File: config.mk
export PLATFORM = asap7
export DESIGN_NAME = wb_select_stage_flat
export DESIGN_NICKNAME = d
export VERILOG_FILES = /design/src/rtl/wb_pkg.sv /design/src/rtl/wb_select_stage_if.sv /design/src/rtl/wb_src_mux.sv /design/src/rtl/wb_select_stage.sv /design/src/flat_wrapper.sv
export SDC_FILE = /design/constraint.sdc
export NUM_CORES = 1
export LEC_CHECK = 0
export BUFFER_PORTS_ARGS = -buffer_cell BUFx3_ASAP7_75t_R
export CAP_MARGIN = 20
export CORE_ASPECT_RATIO = 0.5
export CORE_UTILIZATION = 45
export CORNER = TC
export CTS_CLUSTER_SIZE = 16
export DETAILED_ROUTE_END_ITERATION = 7
export GPL_ROUTABILITY_DRIVEN = 0
export PLACE_DENSITY = 0.74
export SYNTH_ARGS = -nofsm -noshare
export SYNTH_HDL_FRONTEND = slang
export SYNTH_SLANG_ARGS = --single-unit
File: constraint.sdc
# times in ps, capacitances in fF
create_clock -name clk -period 320 [get_ports clk]
set_input_delay 0 -clock clk [delete_from_list [all_inputs] [get_ports clk]]
set_output_delay 0 -clock clk [all_outputs]
set_load 0.5 [all_outputs]
File: src/rtl/wb_pkg.sv
// wb_pkg: source indices, state encoding and select-width helper for the write-back stage.
package wb_pkg;
  localparam int WB_SRC_PC  = 0;
  localparam int WB_SRC_DM  = 1;
  localparam int WB_SRC_ALU = 2;
  typedef enum logic {IDLE = 1'b0, WAIT_SRC = 1'b1} wb_state_e;
  function automatic int sel_w(input int n);
    return (n <= 1) ? 1 : $clog2(n);
  endfunction
endpackage

File: src/rtl/wb_select_stage_if.sv
// wb_select_stage_if: transaction, source, register-bank write and error signals of the write-back stage.
interface wb_select_stage_if #(
  parameter int DATA_W = 32,
  parameter int NSRC   = 4,
  parameter int ADDR_W = 4
) ();
  localparam int SEL_W = wb_pkg::sel_w(NSRC);
  logic                   in_valid;
  logic                   in_ready;
  logic [SEL_W-1:0]       in_sel;
  logic [ADDR_W-1:0]      in_rd;
  logic [NSRC*DATA_W-1:0] in_src_data;
  logic [NSRC-1:0]        in_src_valid;
  logic                   out_we;
  logic [ADDR_W-1:0]      out_addr;
  logic [DATA_W-1:0]      out_data;
  logic                   err_sel;
  logic                   err_timeout;
  logic                   err_clr;
  modport slave (
    input  in_valid, in_sel, in_rd, in_src_data, in_src_valid, err_clr,
    output in_ready, out_we, out_addr, out_data, err_sel, err_timeout
  );
  modport master (
    output in_valid, in_sel, in_rd, in_src_data, in_src_valid, err_clr,
    input  in_ready, out_we, out_addr, out_data, err_sel, err_timeout
  );
endinterface

File: src/rtl/wb_src_mux.sv
// wb_src_mux: NSRC-way indexed slice of the flattened source bus; out-of-range selects yield zero/invalid.
module wb_src_mux #(
  parameter int DATA_W = 32,
  parameter int NSRC   = 4,
  parameter int SEL_W  = 2
) (
  input  logic [SEL_W-1:0]       sel_i,
  input  logic [NSRC*DATA_W-1:0] src_data_i,
  input  logic [NSRC-1:0]        src_valid_i,
  output logic [DATA_W-1:0]      data_o,
  output logic                   valid_o
);
  always_comb begin
    data_o  = '0;
    valid_o = 1'b0;
    for (int k = 0; k < NSRC; k++) begin
      if (sel_i == SEL_W'(k)) begin
        data_o  = src_data_i[k*DATA_W +: DATA_W];
        valid_o = src_valid_i[k];
      end
    end
  end
endmodule

File: src/rtl/wb_select_stage.sv
// wb_select_stage: registered write-back source selector with bounded wait for late sources.
// Optional WB_SELECT_STATS_EN adds wb_count / wb_stall_cycles counters.
module wb_select_stage
  import wb_pkg::*;
#(
  parameter int DATA_W   = 32,
  parameter int NSRC     = 4,
  parameter int ADDR_W   = 4,
  parameter int TIMEOUT  = 15,
  parameter int ZERO_REG = 1
) (
  input  logic clk,
  input  logic rst_n,
`ifdef WB_SELECT_STATS_EN
  output logic [31:0] wb_count,
  output logic [31:0] wb_stall_cycles,
`endif
  wb_select_stage_if.slave bus
);
  localparam int SEL_W = sel_w(NSRC);
  wb_state_e         state_q, state_d;
  logic [7:0]        cnt_q, cnt_d;
  logic [SEL_W-1:0]  sel_q, sel_d, mux_sel;
  logic [ADDR_W-1:0] rd_q, rd_d, addr_q, addr_d, cap_rd;
  logic [DATA_W-1:0] data_q, data_d, src_data;
  logic              we_q, we_d, err_sel_q, err_to_q;
  logic              src_vld, cap, set_sel, set_to;
  assign mux_sel = (state_q == IDLE) ? bus.in_sel : sel_q;
  wb_src_mux #(.DATA_W(DATA_W), .NSRC(NSRC), .SEL_W(SEL_W)) u_mux (
    .sel_i       (mux_sel),
    .src_data_i  (bus.in_src_data),
    .src_valid_i (bus.in_src_valid),
    .data_o      (src_data),
    .valid_o     (src_vld)
  );
  always_comb begin
    state_d = state_q;
    cnt_d   = cnt_q;
    sel_d   = sel_q;
    rd_d    = rd_q;
    we_d    = 1'b0;
    addr_d  = addr_q;
    data_d  = data_q;
    cap     = 1'b0;
    cap_rd  = rd_q;
    set_sel = 1'b0;
    set_to  = 1'b0;
    if (state_q == IDLE) begin
      if (bus.in_valid) begin
        if (int'(bus.in_sel) >= NSRC) set_sel = 1'b1;
        else if (src_vld) begin
          cap    = 1'b1;
          cap_rd = bus.in_rd;
        end else begin
          sel_d   = bus.in_sel;
          rd_d    = bus.in_rd;
          cnt_d   = '0;
          state_d = WAIT_SRC;
        end
      end
    end else if (src_vld) begin
      cap     = 1'b1;
      state_d = IDLE;
    end else if (cnt_q == 8'(TIMEOUT - 1)) begin
      set_to  = 1'b1;
      state_d = IDLE;
    end else cnt_d = cnt_q + 8'd1;
    // r0 writes complete the transaction but never reach the bank
    if (cap && !(ZERO_REG != 0 && cap_rd == '0)) begin
      we_d   = 1'b1;
      addr_d = cap_rd;
      data_d = src_data;
    end
  end
  always_ff @(posedge clk) begin
    if (!rst_n) begin
      state_q   <= IDLE;
      cnt_q     <= '0;
      sel_q     <= '0;
      rd_q      <= '0;
      we_q      <= 1'b0;
      addr_q    <= '0;
      data_q    <= '0;
      err_sel_q <= 1'b0;
      err_to_q  <= 1'b0;
    end else begin
      state_q   <= state_d;
      cnt_q     <= cnt_d;
      sel_q     <= sel_d;
      rd_q      <= rd_d;
      we_q      <= we_d;
      addr_q    <= addr_d;
      data_q    <= data_d;
      err_sel_q <= set_sel | (err_sel_q & ~bus.err_clr);
      err_to_q  <= set_to | (err_to_q & ~bus.err_clr);
    end
  end
`ifdef WB_SELECT_STATS_EN
  always_ff @(posedge clk) begin
    if (!rst_n) begin
      wb_count        <= '0;
      wb_stall_cycles <= '0;
    end else begin
      wb_count        <= wb_count + 32'(we_q);
      wb_stall_cycles <= wb_stall_cycles + 32'(state_q == WAIT_SRC);
    end
  end
`endif
  assign bus.in_ready    = (state_q == IDLE);
  assign bus.out_we      = we_q;
  assign bus.out_addr    = addr_q;
  assign bus.out_data    = data_q;
  assign bus.err_sel     = err_sel_q;
  assign bus.err_timeout = err_to_q;
endmodule

File: src/flat_wrapper.sv
// flat-port wrapper written by rule: the top's interface ports become plain ports
module wb_select_stage_flat import wb_pkg::*;
#(
  parameter int DATA_W   = 32,
  parameter int NSRC     = 4,
  parameter int ADDR_W   = 4,
  parameter int TIMEOUT  = 15,
  parameter int ZERO_REG = 1
)
  (clk, rst_n, bus_in_valid, bus_in_sel, bus_in_rd, bus_in_src_data, bus_in_src_valid, bus_err_clr, bus_in_ready, bus_out_we, bus_out_addr, bus_out_data, bus_err_sel, bus_err_timeout);
  wb_select_stage_if #(.DATA_W(DATA_W), .NSRC(NSRC), .ADDR_W(ADDR_W)) bus_i ();
  input  logic clk;
  input  logic rst_n;
  input wire logic [$bits(bus_i.in_valid)-1:0] bus_in_valid;
  input wire logic [$bits(bus_i.in_sel)-1:0] bus_in_sel;
  input wire logic [$bits(bus_i.in_rd)-1:0] bus_in_rd;
  input wire logic [$bits(bus_i.in_src_data)-1:0] bus_in_src_data;
  input wire logic [$bits(bus_i.in_src_valid)-1:0] bus_in_src_valid;
  input wire logic [$bits(bus_i.err_clr)-1:0] bus_err_clr;
  output wire logic [$bits(bus_i.in_ready)-1:0] bus_in_ready;
  output wire logic [$bits(bus_i.out_we)-1:0] bus_out_we;
  output wire logic [$bits(bus_i.out_addr)-1:0] bus_out_addr;
  output wire logic [$bits(bus_i.out_data)-1:0] bus_out_data;
  output wire logic [$bits(bus_i.err_sel)-1:0] bus_err_sel;
  output wire logic [$bits(bus_i.err_timeout)-1:0] bus_err_timeout;
  assign bus_i.in_valid = bus_in_valid;
  assign bus_i.in_sel = bus_in_sel;
  assign bus_i.in_rd = bus_in_rd;
  assign bus_i.in_src_data = bus_in_src_data;
  assign bus_i.in_src_valid = bus_in_src_valid;
  assign bus_i.err_clr = bus_err_clr;
  assign bus_in_ready = bus_i.in_ready;
  assign bus_out_we = bus_i.out_we;
  assign bus_out_addr = bus_i.out_addr;
  assign bus_out_data = bus_i.out_data;
  assign bus_err_sel = bus_i.err_sel;
  assign bus_err_timeout = bus_i.err_timeout;
  wb_select_stage #(.DATA_W(DATA_W), .NSRC(NSRC), .ADDR_W(ADDR_W), .TIMEOUT(TIMEOUT), .ZERO_REG(ZERO_REG)) u_core (.clk(clk), .rst_n(rst_n), .bus(bus_i));
endmodule
==> run metrics, run 1 <==
run status=finished, violations left; failing checks=negative hold slack; clk root buf=BUFx4; largest net degree at the start of global routing=50; Primary FF master, synth=DFFHQNx1; TritonCTS Sinks=54; area grow syn2layout=47.5%; fmax=3.18 GHz; hold slack final=-0.0955 ps; CP Launch Type=flip-flop; Synth Instances=481; synth top area cells=DFFHQNx1 26%, AOI211x1 19%, AND3x1 11%; Die Area=188 sq um; DRC viols=0; GRT Total Usage=0.109; ys async rst share=0; slew margin rel.=0.697; Core Area=around 130 sq um; TritonCTS clock tree=built; VDD IR-drop max=between 3 and 4 mV; top cell type's share of synthesized area=0.260; pwr dens=7800 mW/mm^2; CP arrival=365 ps; Clock transition at path regs=approximately 30 ps; largest area contributor in the netlist=DFFHQNx1; starting density of the core=0.457; Synth Net Count=623; Yosys warning total=1; DR vias/cell=about 7.1; Final Hold Vio Count=1; Max clock buf depth=2; fin worst setup slack=5.27 ps; setup TNS=0 ps; CTS H-tree lvls=2; clock skew=3.47 ps; Crit Path Category=flip-flop to flip-flop; Die Ht=10.2 um; synthesized flop and latch total=54; Crit Path Max Fanout=36; Worst Max-Slew Pin Slew=97.1 ps; Max Cap Violations=0; Post-CTS Setup Repair Bufs=0; count leader, synth=AND3x1; Final Max Tran Viols=0; total grt overflow=0; Top-Level Pins=182; area occupied by multi-input gates=between 30 and 40 sq um; worst-skew pair later-pin latency=just under 60 ps; Worst Setup End Kind=flip-flop; commonest cells in the netlist=73 x AND3x1, 64 x AOI211x1, 54 x DFFHQNx1, 54 x INVx1, 41 x OA211x2; FF/Latch Area=15.7 sq um; die width=~18 um; Placed Area=roughly 76 sq um; setup violators final=0; Tmin final=between 300 and 400 ps; Num CTS Buffers=5; detailed router's first-iteration violation count=155; Vias=between 6000 and 7000; sequential share of the synthesized area=0.260; HPWL Detailed=1190 um; Antenna diodes=0; Hold Crit Class=input port to flip-flop; I/O Buffers=181; DRT antenna net count=0; Place WS=13.2 ps; RSZ-0062 raised after global routing=yes; DR pass1 iterations=4; Synth Cell Area=between 60 and 70 sq um; Final nets=950; fillcell total=between 600 and 700; Leak Pwr=81.4 nW; vias in the first global route=roughly 6000; Avg Cell Area, Syn=0.126 sq um; Unique masters post-synth=33; global-route wire length before repair=2670 um; share of cells above drive strength 1=0.588; drt wl/cell=1.98 um; WL final=1720 um; row count=30; Crit path required time=371 ps; fraction of the cycle the final worst path needs=0.984; Design Area, Final=89.2 sq um
## timing repair
item,4_1_cts,5_1_grt
hold buffers,141,25
resized for setup,0,5
setup endpoints to repair,0,31
hold endpoints to repair,43,15
## logic make-up (layout without fill, tap and decap cells)
| kind of cell | count (synthesis) | after routing | share of synthesized area |
|---|---|---|---|
| buffers and inverters | 106 | 434 | 0.119 |
| XOR/XNOR | 1 | 1 | 0.00265 |
| AO/OA/AOI/OAI | 188 | 188 | 0.411 |
| flip-flops | 54 | 54 | 0.260 |
| AND/OR/NAND/NOR | 132 | 132 | 0.207 |
## through the flow
stage	util	hold WS [ps]	power [mW]	std cells
floorplan	-	9.10	0.454	481
global placement	0.574	26.1	0.533	695
detailed placement	0.574	26.9	0.535	695
CTS	0.658	-14.1	0.686	844
global route	0.673	0.250	0.718	869
finish	0.673	-0.0955	0.696	869
## cells in the final DEF, fill, tap and decap left out, types with 2 or more instances in the layout
cell / count
BUFx6f: 9
OA21x2: 7
BUFx10: 3
AND4x2: 8
AO21x1: 18
BUFx4: 5
NOR3x1: 4
AND3x1: 73
OR4x1: 4
NAND2x1: 13
AND5x1: 2
NAND2x2: 2
BUFx3: 194
AOI211x1: 64
OR3x1: 4
BUFx2: 167
NOR2x1: 5
AND4x1: 3
INVx1: 53
AO32x1: 2
AOI21x1: 33
OA211x2: 41
AO21x2: 21
INVx2: 2
OR2x2: 3
NOR2x2: 3
AND2x2: 5
DFFHQNx1: 54
## where the power goes
part	internal (mW)	leakage, nW	switching, mW
logic	0.182	68.3	0.160
registers	0.231	12.0	0.00867
clock network	0.0504	1.11	0.0649
total	0.463	81.4	0.233
## flip-flops by register name (all words and copies together), names as in the netlist
name                    flops
u_core.state_q              1
u_core.bus.out_we           1
u_core.rd_q                 4
u_core.bus.err_timeout      1
u_core.cnt_q                8
u_core.bus.out_addr         4
u_core.bus.out_data        32
u_core.bus.err_sel          1
u_core.sel_q                2
## routing by layer
layer | routed length, um | part of all wire | vias to the layer above | GRT usage
M7 | 0 | 0 | - | 0
M6 | 0 | 0 | 0 | 0
M5 | 142 | 0.083 | 0 | 0.0512
M4 | 141 | 0.082 | 155 | 0.0257
M3 | 852 | 0.50 | 394 | 0.232
M2 | 584 | 0.34 | 3169 | 0.219
M1 | - | - | 2409 | -
## path summary, 6_finish.rpt
| path | end | from | cells past startpoint | slack (ps) |
|---|---|---|---|---|
| setup / recovery | u_core.bus.out_data[12] | u_core.state_q | 8 | 5 |
| hold / removal | u_core.bus.out_data[3] | bus_in_src_data[35] | 5 | -0.1 |
| setup reg to reg | u_core.bus.out_data[12] | u_core.state_q | 8 | 5 |
| hold reg to reg | u_core.bus.err_sel | u_core.bus.err_sel | 2 | 60 |
## final cells by class
cell class                      instances  share of cell area
Clock buffer                            8              0.0101
Inverter                               55              0.0273
Multi-Input combinational cell        321               0.421
Sequential cell                        54               0.176
Tap cell                               60              0.0196
Timing Repair Buffer                  371               0.345
## worst max-delay path, stage by stage, from the launching register on
cell	delay (ps)
DFFHQNx1	74
BUFx3	35
NAND2x1	32
BUFx6f	38
AND3x1	36
AOI211x1	12
BUFx2	26
AOI211x1	14
AO21x2	24
No activity file was read; power rests on OpenSTA's default activity.
==> run 2: changes to the inputs <==
==> constraint.sdc (replaced) <==
# times in ps, capacitances in fF
create_clock -name clk -period 320 [get_ports clk]
set_input_delay 0 -clock clk [delete_from_list [all_inputs] [get_ports clk]]
set_output_delay 0 -clock clk [all_outputs]
set_load 10 [all_outputs]
==> run 2 against run 1 <==
  * The flow still finishes with violations (negative hold slack)
  * Worst hold slack got worse by 1.0 ps
  * Clock power fell by 13%
  * Register-to-register slack hardly changed
  * Die area did not move
  * Wire length decreased by 0.47%
  * Critical path type unchanged
==> run metrics, run 2 (synthesized netlist as in run 1, its figures left out) <==
DRC viols=0; total grt overflow=0; Max clock buf depth=2; Worst Setup End Kind=flip-flop; Clock transition at path regs=31 ps; Util after Layout=0.664; FF/Latch Area=approximately 16 sq um; number of flip-flops in the largest register=32; fraction of the cycle the final worst path needs=0.983; row count=30; Final Max Tran Viols=0; Worst R2R End=u_core.bus.out_data[2]; Crit path max-delay family=buffers and inverters; Tmin final=between 300 and 400 ps; fin worst setup slack=5.41 ps; Placed Area=75.9 sq um; share of cells above drive strength 1=0.578; Num CTS Buffers=5; Die Area=about 190 sq um; DR pass1 iterations=4; TritonCTS clock tree=built; slowest stage delay, CP=between 70 and 80 ps; largest net degree at the start of global routing=65; hold slack final=-1.09 ps; starting density of the core=0.457; most frequent CP cell=AOI211x1; Final Hold Vio Count=1; r2r startpoint=u_core.state_q; CP Cell Sequence=BUFx3 -> NAND2x1 -> BUFx6f -> AND3x1 -> AOI211x1 -> BUFx2 -> AOI211x1 -> AO21x2; RSZ-0062 raised after global routing=no; Worst R2R Path Depth=8; WL final=1710 um; WL M3=842 um; area occupied by multi-input gates=37.6 sq um; VDD IR-drop max=3.73 mV; CP Launch Type=flip-flop; CP Depth=8; crit path buf inv count=3; Vias=6112; GRT Total Usage=0.109; Max Cap Violations=0; area grow syn2layout=45.3%; DRT antenna net count=0; Top-Level Pins=182; post-route insts no fill=849; Hold Crit Class=input port to flip-flop; vias in the first global route=slightly below 6000; Antenna diodes=0; worst-skew pair later-pin latency=60 ps; Crit Path Max Fanout=37; DR vias/cell=7.20; commonest non-fill, non-tap cell in the layout=BUFx3; CP max-delay cell=DFFHQNx2; Final nets=931; CP startpoint=u_core.state_q; CP endpoint=u_core.bus.out_data[2]; setup TNS=0 ps; die width=18.4 um; fillcell total=about 620; CTS H-tree lvls=2; slew margin rel.=0.402; Design Area, Final=about 88 sq um; most frequent cells in the layout=194 x BUFx3, 148 x BUFx2, 73 x AND3x1; Final Total Pwr=0.735 mW; HPWL Detailed=1160 um; global-route wire length before repair=2670 um; I/O Buffers=181; run status=finished, violations left; Worst Max-Slew Pin Slew=between 150 and 200 ps; Place WS=13.1 ps; Leak Pwr=80.3 nW; TritonCTS Sinks=54; clock skew=4.65 ps; CP arrival=363 ps; Crit Path Category=flip-flop to flip-flop; Core Area=133 sq um; worst reg2reg setup slack=between 5 and 6 ps; wl on M2=577 um; M4 Wirelength=between 100 and 150 um; detailed router's first-iteration violation count=103; setup violators final=0; cell count after placement=690; pwr dens=8360 mW/mm^2; drt wl/cell=2.02 um; fmax=3.18 GHz; failing checks=negative hold slack; Die Ht=~10 um; Crit path required time=368 ps; clk root buf=BUFx4
==> run 2: worst min path at each step <==
stage / startpoint / end / slack [ps] / cells after the start
after floorplan: bus_err_clr / u_core.bus.err_sel / 9 / 2
after global placement: bus_err_clr / u_core.bus.err_sel / 25 / 3
after detailed placement: bus_err_clr / u_core.bus.err_sel / 25 / 3
after CTS: bus_in_src_data[45] / u_core.bus.out_data[13] / -3 / 5
after global routing: bus_in_src_data[74] / u_core.bus.out_data[10] / 0.2 / 5
final: bus_in_src_data[51] / u_core.bus.out_data[19] / -1 / 5
==> run 2: area by class of cell <==
| class | instances | area share |
|---|---|---|
| multi-input combinational | 321 | 0.428 |
| tap | 60 | 0.0199 |
| sequential | 54 | 0.179 |
| clock inverter | 1 | 0.000829 |
| timing repair buffer | 352 | 0.338 |
| clock buffer | 6 | 0.00713 |
| inverter | 55 | 0.0277 |
==> run 2: routing by layer <==
metal / share of wire / GRT usage
M5: 0.089 / 0.0551
M7: 0 / 0
M4: 0.082 / 0.0257
M2: 0.34 / 0.224
M3: 0.49 / 0.228
M6: 0 / 0
==> run 2: worst reg2reg max path, stage by stage, from the launching register on <==
cell and delay (ps):
DFFHQNx2 79, BUFx3 32, NAND2x1 26, BUFx6f 40
AND3x1 45, AOI211x1 13, BUFx2 26, AOI211x1 14
AO21x2 29
==> run 2: where the power goes <==
| group | leakage [nW] | switching (mW) | internal, mW | total [mW] |
|---|---|---|---|---|
| sequential | 12.1 | 0.00877 | 0.231 | 0.240 |
| clock | 0.810 | 0.0644 | 0.0357 | 0.100 |
| combinational | 67.5 | 0.216 | 0.179 | 0.395 |
| total | 80.3 | 0.290 | 0.446 | 0.735 |
==> run 2: repair_timing <==
| item | CTS | global route |
|---|---|---|
| hold buffers | 140 | 8 |
| setup buffers | 0 | 4 |
| gates resized for setup | 0 | 4 |
| hold endpoints to repair | 43 | 8 |
| setup endpoints to repair | 0 | 33 |
==> run 3: changes to the inputs <==
Settings changed: PLACE_DENSITY 0.74 to 0.75, SYNTH_HIERARCHICAL set to 1, SYNTH_MINIMUM_KEEP_SIZE set to 0.
==> run 3 against run 2 <==
  * The run ends with negative setup slack unresolved
  * Synthesized cell count grew 7.5%
  * Maximum frequency shrank 14%
  * Synthesized area shrank 5.0%
  * Sequential share of layout area grew 2.5 points
  * Critical path type unchanged
  * Critical endpoint is now u_core/bus.out_data[16]
==> run metrics, run 3 <==
run status=finished, violations left; failing checks=negative setup slack; top cell type's share of synthesized area=0.274; synthesized flop and latch total=54; Util after Layout=0.620; pwr dens=11500 mW/mm^2; Hold Crit Class=input port to flip-flop; sequential share of the synthesized area=0.274; WL final=1380 um; Core Area=about 120 sq um; Worst R2R End=u_core/bus.out_data[16]; total grt overflow=0; DRT antenna net count=0; worst reg2reg setup slack=-48 ps; Worst Hold Depth=4; drt wl/cell=1.80 um; Max clock buf depth=2; GRT Total Usage=0.0927; Worst Setup End Kind=flip-flop; clk root buf=BUFx4; area grow syn2layout=34.6%; Worst R2R Path Depth=11; clock skew=slightly below 5 ps; TritonCTS clock tree=built; number of flip-flops in the largest register=32; DR pass1 iterations=3; fmax=2.72 GHz; post-route insts no fill=between 700 and 800; Yosys warning total=34; synth top area cells=DFFHQNx1 27%, OA211x2 21%, NAND2x1 12%; CP startpoint=u_core/state_q; die width=18.0 um; count leader, synth=INVx1; Synth Instances=517; worst-skew pair later-pin latency=60 ps; largest net degree at the start of global routing=54; Final Total Pwr=0.889 mW; Avg Cell Area, Syn=0.111 sq um; RSZ-0062 raised after global routing=yes; Crit Path Category=flip-flop to flip-flop; most frequent cells in the layout=194 x BUFx3, 112 x INVx1, 105 x OA211x2; Final Max Tran Viols=0; CP max-delay cell=DFFHQNx2; fin worst setup slack=-47.5 ps; Primary FF master, synth=DFFHQNx1; CP Cell Sequence=INVx5 -> NAND2x1 -> OA21x2 -> NAND2x1 -> OA211x2 -> NOR2x2 -> NAND3x2 -> AND5x2 -> NOR3x1 -> BUFx6f -> OA211x2; TritonCTS Sinks=54; CP arrival=between 400 and 500 ps; worst hold start=bus_in_rd[3]; Vias=5266; HPWL Detailed=1060 um; Worst Max-Slew Pin Slew=about 110 ps; global-route wire length before repair=2190 um; Num CTS Buffers=5; largest area contributor in the netlist=DFFHQNx1; Synth Cell Area=57.5 sq um; r2r startpoint=u_core/state_q; commonest cells in the netlist=113 x INVx1, 105 x OA211x2, 76 x NAND2x1, 54 x DFFHQNx1, 34 x OR4x1; row count=29; crit path buf inv count=2; starting density of the core=0.461; Leak Pwr=between 70 and 80 nW; Clock transition at path regs=32 ps; cell count after placement=741; Crit path max-delay family=simple AND/OR/NAND/NOR gates; Synth Net Count=roughly 660; slowest stage delay, CP=74 ps; DR vias/cell=6.84; Unique masters post-synth=29; setup TNS=-1718 ps; Tmin final=368 ps; Crit Path Max Fanout=17; WHS Endpoint=u_core/rd_q[3]; Max Cap Violations=0; I/O Buffers=181; DRC viols=0; setup violators final=50; Top-Level Pins=182; CP Launch Type=flip-flop; Final Hold Vio Count=0; vias in the first global route=5082; fraction of the cycle the final worst path needs=1.15; ys async rst share=0; CTS H-tree lvls=2; Antenna diodes=0; Final nets=~850; Die Ht=9.99 um; detailed router's first-iteration violation count=129; fillcell total=roughly 710; VDD IR-drop max=4.13 mV; Place WS=-36.6 ps; commonest non-fill, non-tap cell in the layout=BUFx3; slew margin rel.=0.670; share of cells above drive strength 1=0.537; Crit path required time=around 380 ps; Die Area=roughly 180 sq um
## run 3: changes by cell type after synthesis, sizes merged, moves of 31 or more
cell and change:
AOI21 -31, AND3 -69, NOR2 +33, AO21 -34, OA211 +64, NAND2 +61, INV +59, AOI211 -64
## run 3: logic make-up after synthesis
logic type      count (synthesis)  share of synthesized area
simple gates                  181                      0.317
buf+inv                       157                      0.157
compound gates                124                      0.249
flops                          54                      0.274
xor+xnor                        1                    0.00279
## run 3: cell type report
| class | instances | area, sq um | share of cell area |
|---|---|---|---|
| Clock buffer | 6 | 0.627 | 0.00810 |
| Clock inverter | 2 | 0.146 | 0.00188 |
| Inverter | 114 | 5.06 | 0.0654 |
| Multi-Input combinational cell | 306 | 33.0 | 0.427 |
| Sequential cell | 54 | 15.8 | 0.204 |
| Tap cell | 58 | 1.69 | 0.0219 |
| Timing Repair Buffer | 230 | 21.1 | 0.272 |
## run 3: how the worst max path moves through the flow
stage | to | depth (start not counted)
3_5_place_dp | u_core/bus.out_data[18] | 11
6_report | u_core/bus.out_data[16] | 11
5_1_grt | u_core/bus.out_data[16] | 11
3_3_place_gp | u_core/bus.out_data[18] | 11
4_1_cts | u_core/bus.out_data[18] | 11
2_1_floorplan | u_core/cnt_q[6] | 13
## run 3: layer usage
layer  share of wire  GRT usage  routed length (um)  vias to the layer above
M3              0.47      0.183                 645                      321
M7                 0          0                   0                        -
M4             0.079     0.0286                 109                      159
M2              0.36      0.193                 496                     2658
M5             0.095     0.0484                 132                        0
M6                 0          0                   0                        0
M1                 -          -                   -                     2128
## run 3: where the power goes
part | switching [mW] | total (mW) | internal (mW)
Sequential | 0.0129 | 0.265 | 0.252
Clock | 0.0656 | 0.103 | 0.0369
Combinational | 0.288 | 0.522 | 0.234
## run 3: worst register-to-register path: cells and delay by family (launching register included)
kind	cells	stage delay [ps]
and+or+nand+nor	6	149
buffers and inverters	2	43
AOI/OAI and AO/OA	3	99
DFF	1	74
## run 3: per-stage QoR
step	hold WS, ps	instance area (sq um)
CTS	0.621	76.9
global route	0.168	77.4
global placement	24.2	74.2
detailed placement	24.6	74.2
finish	2.27	77.4
floorplan	2.75	58.3
## run 3: repair_timing
item,4_1_cts,5_1_grt
pin swaps,21,5
setup endpoints to repair,50,53
hold endpoints to repair,19,1
cloned,2,0
gates resized for setup,8,12
setup buffers,2,1
hold buffers,16,1
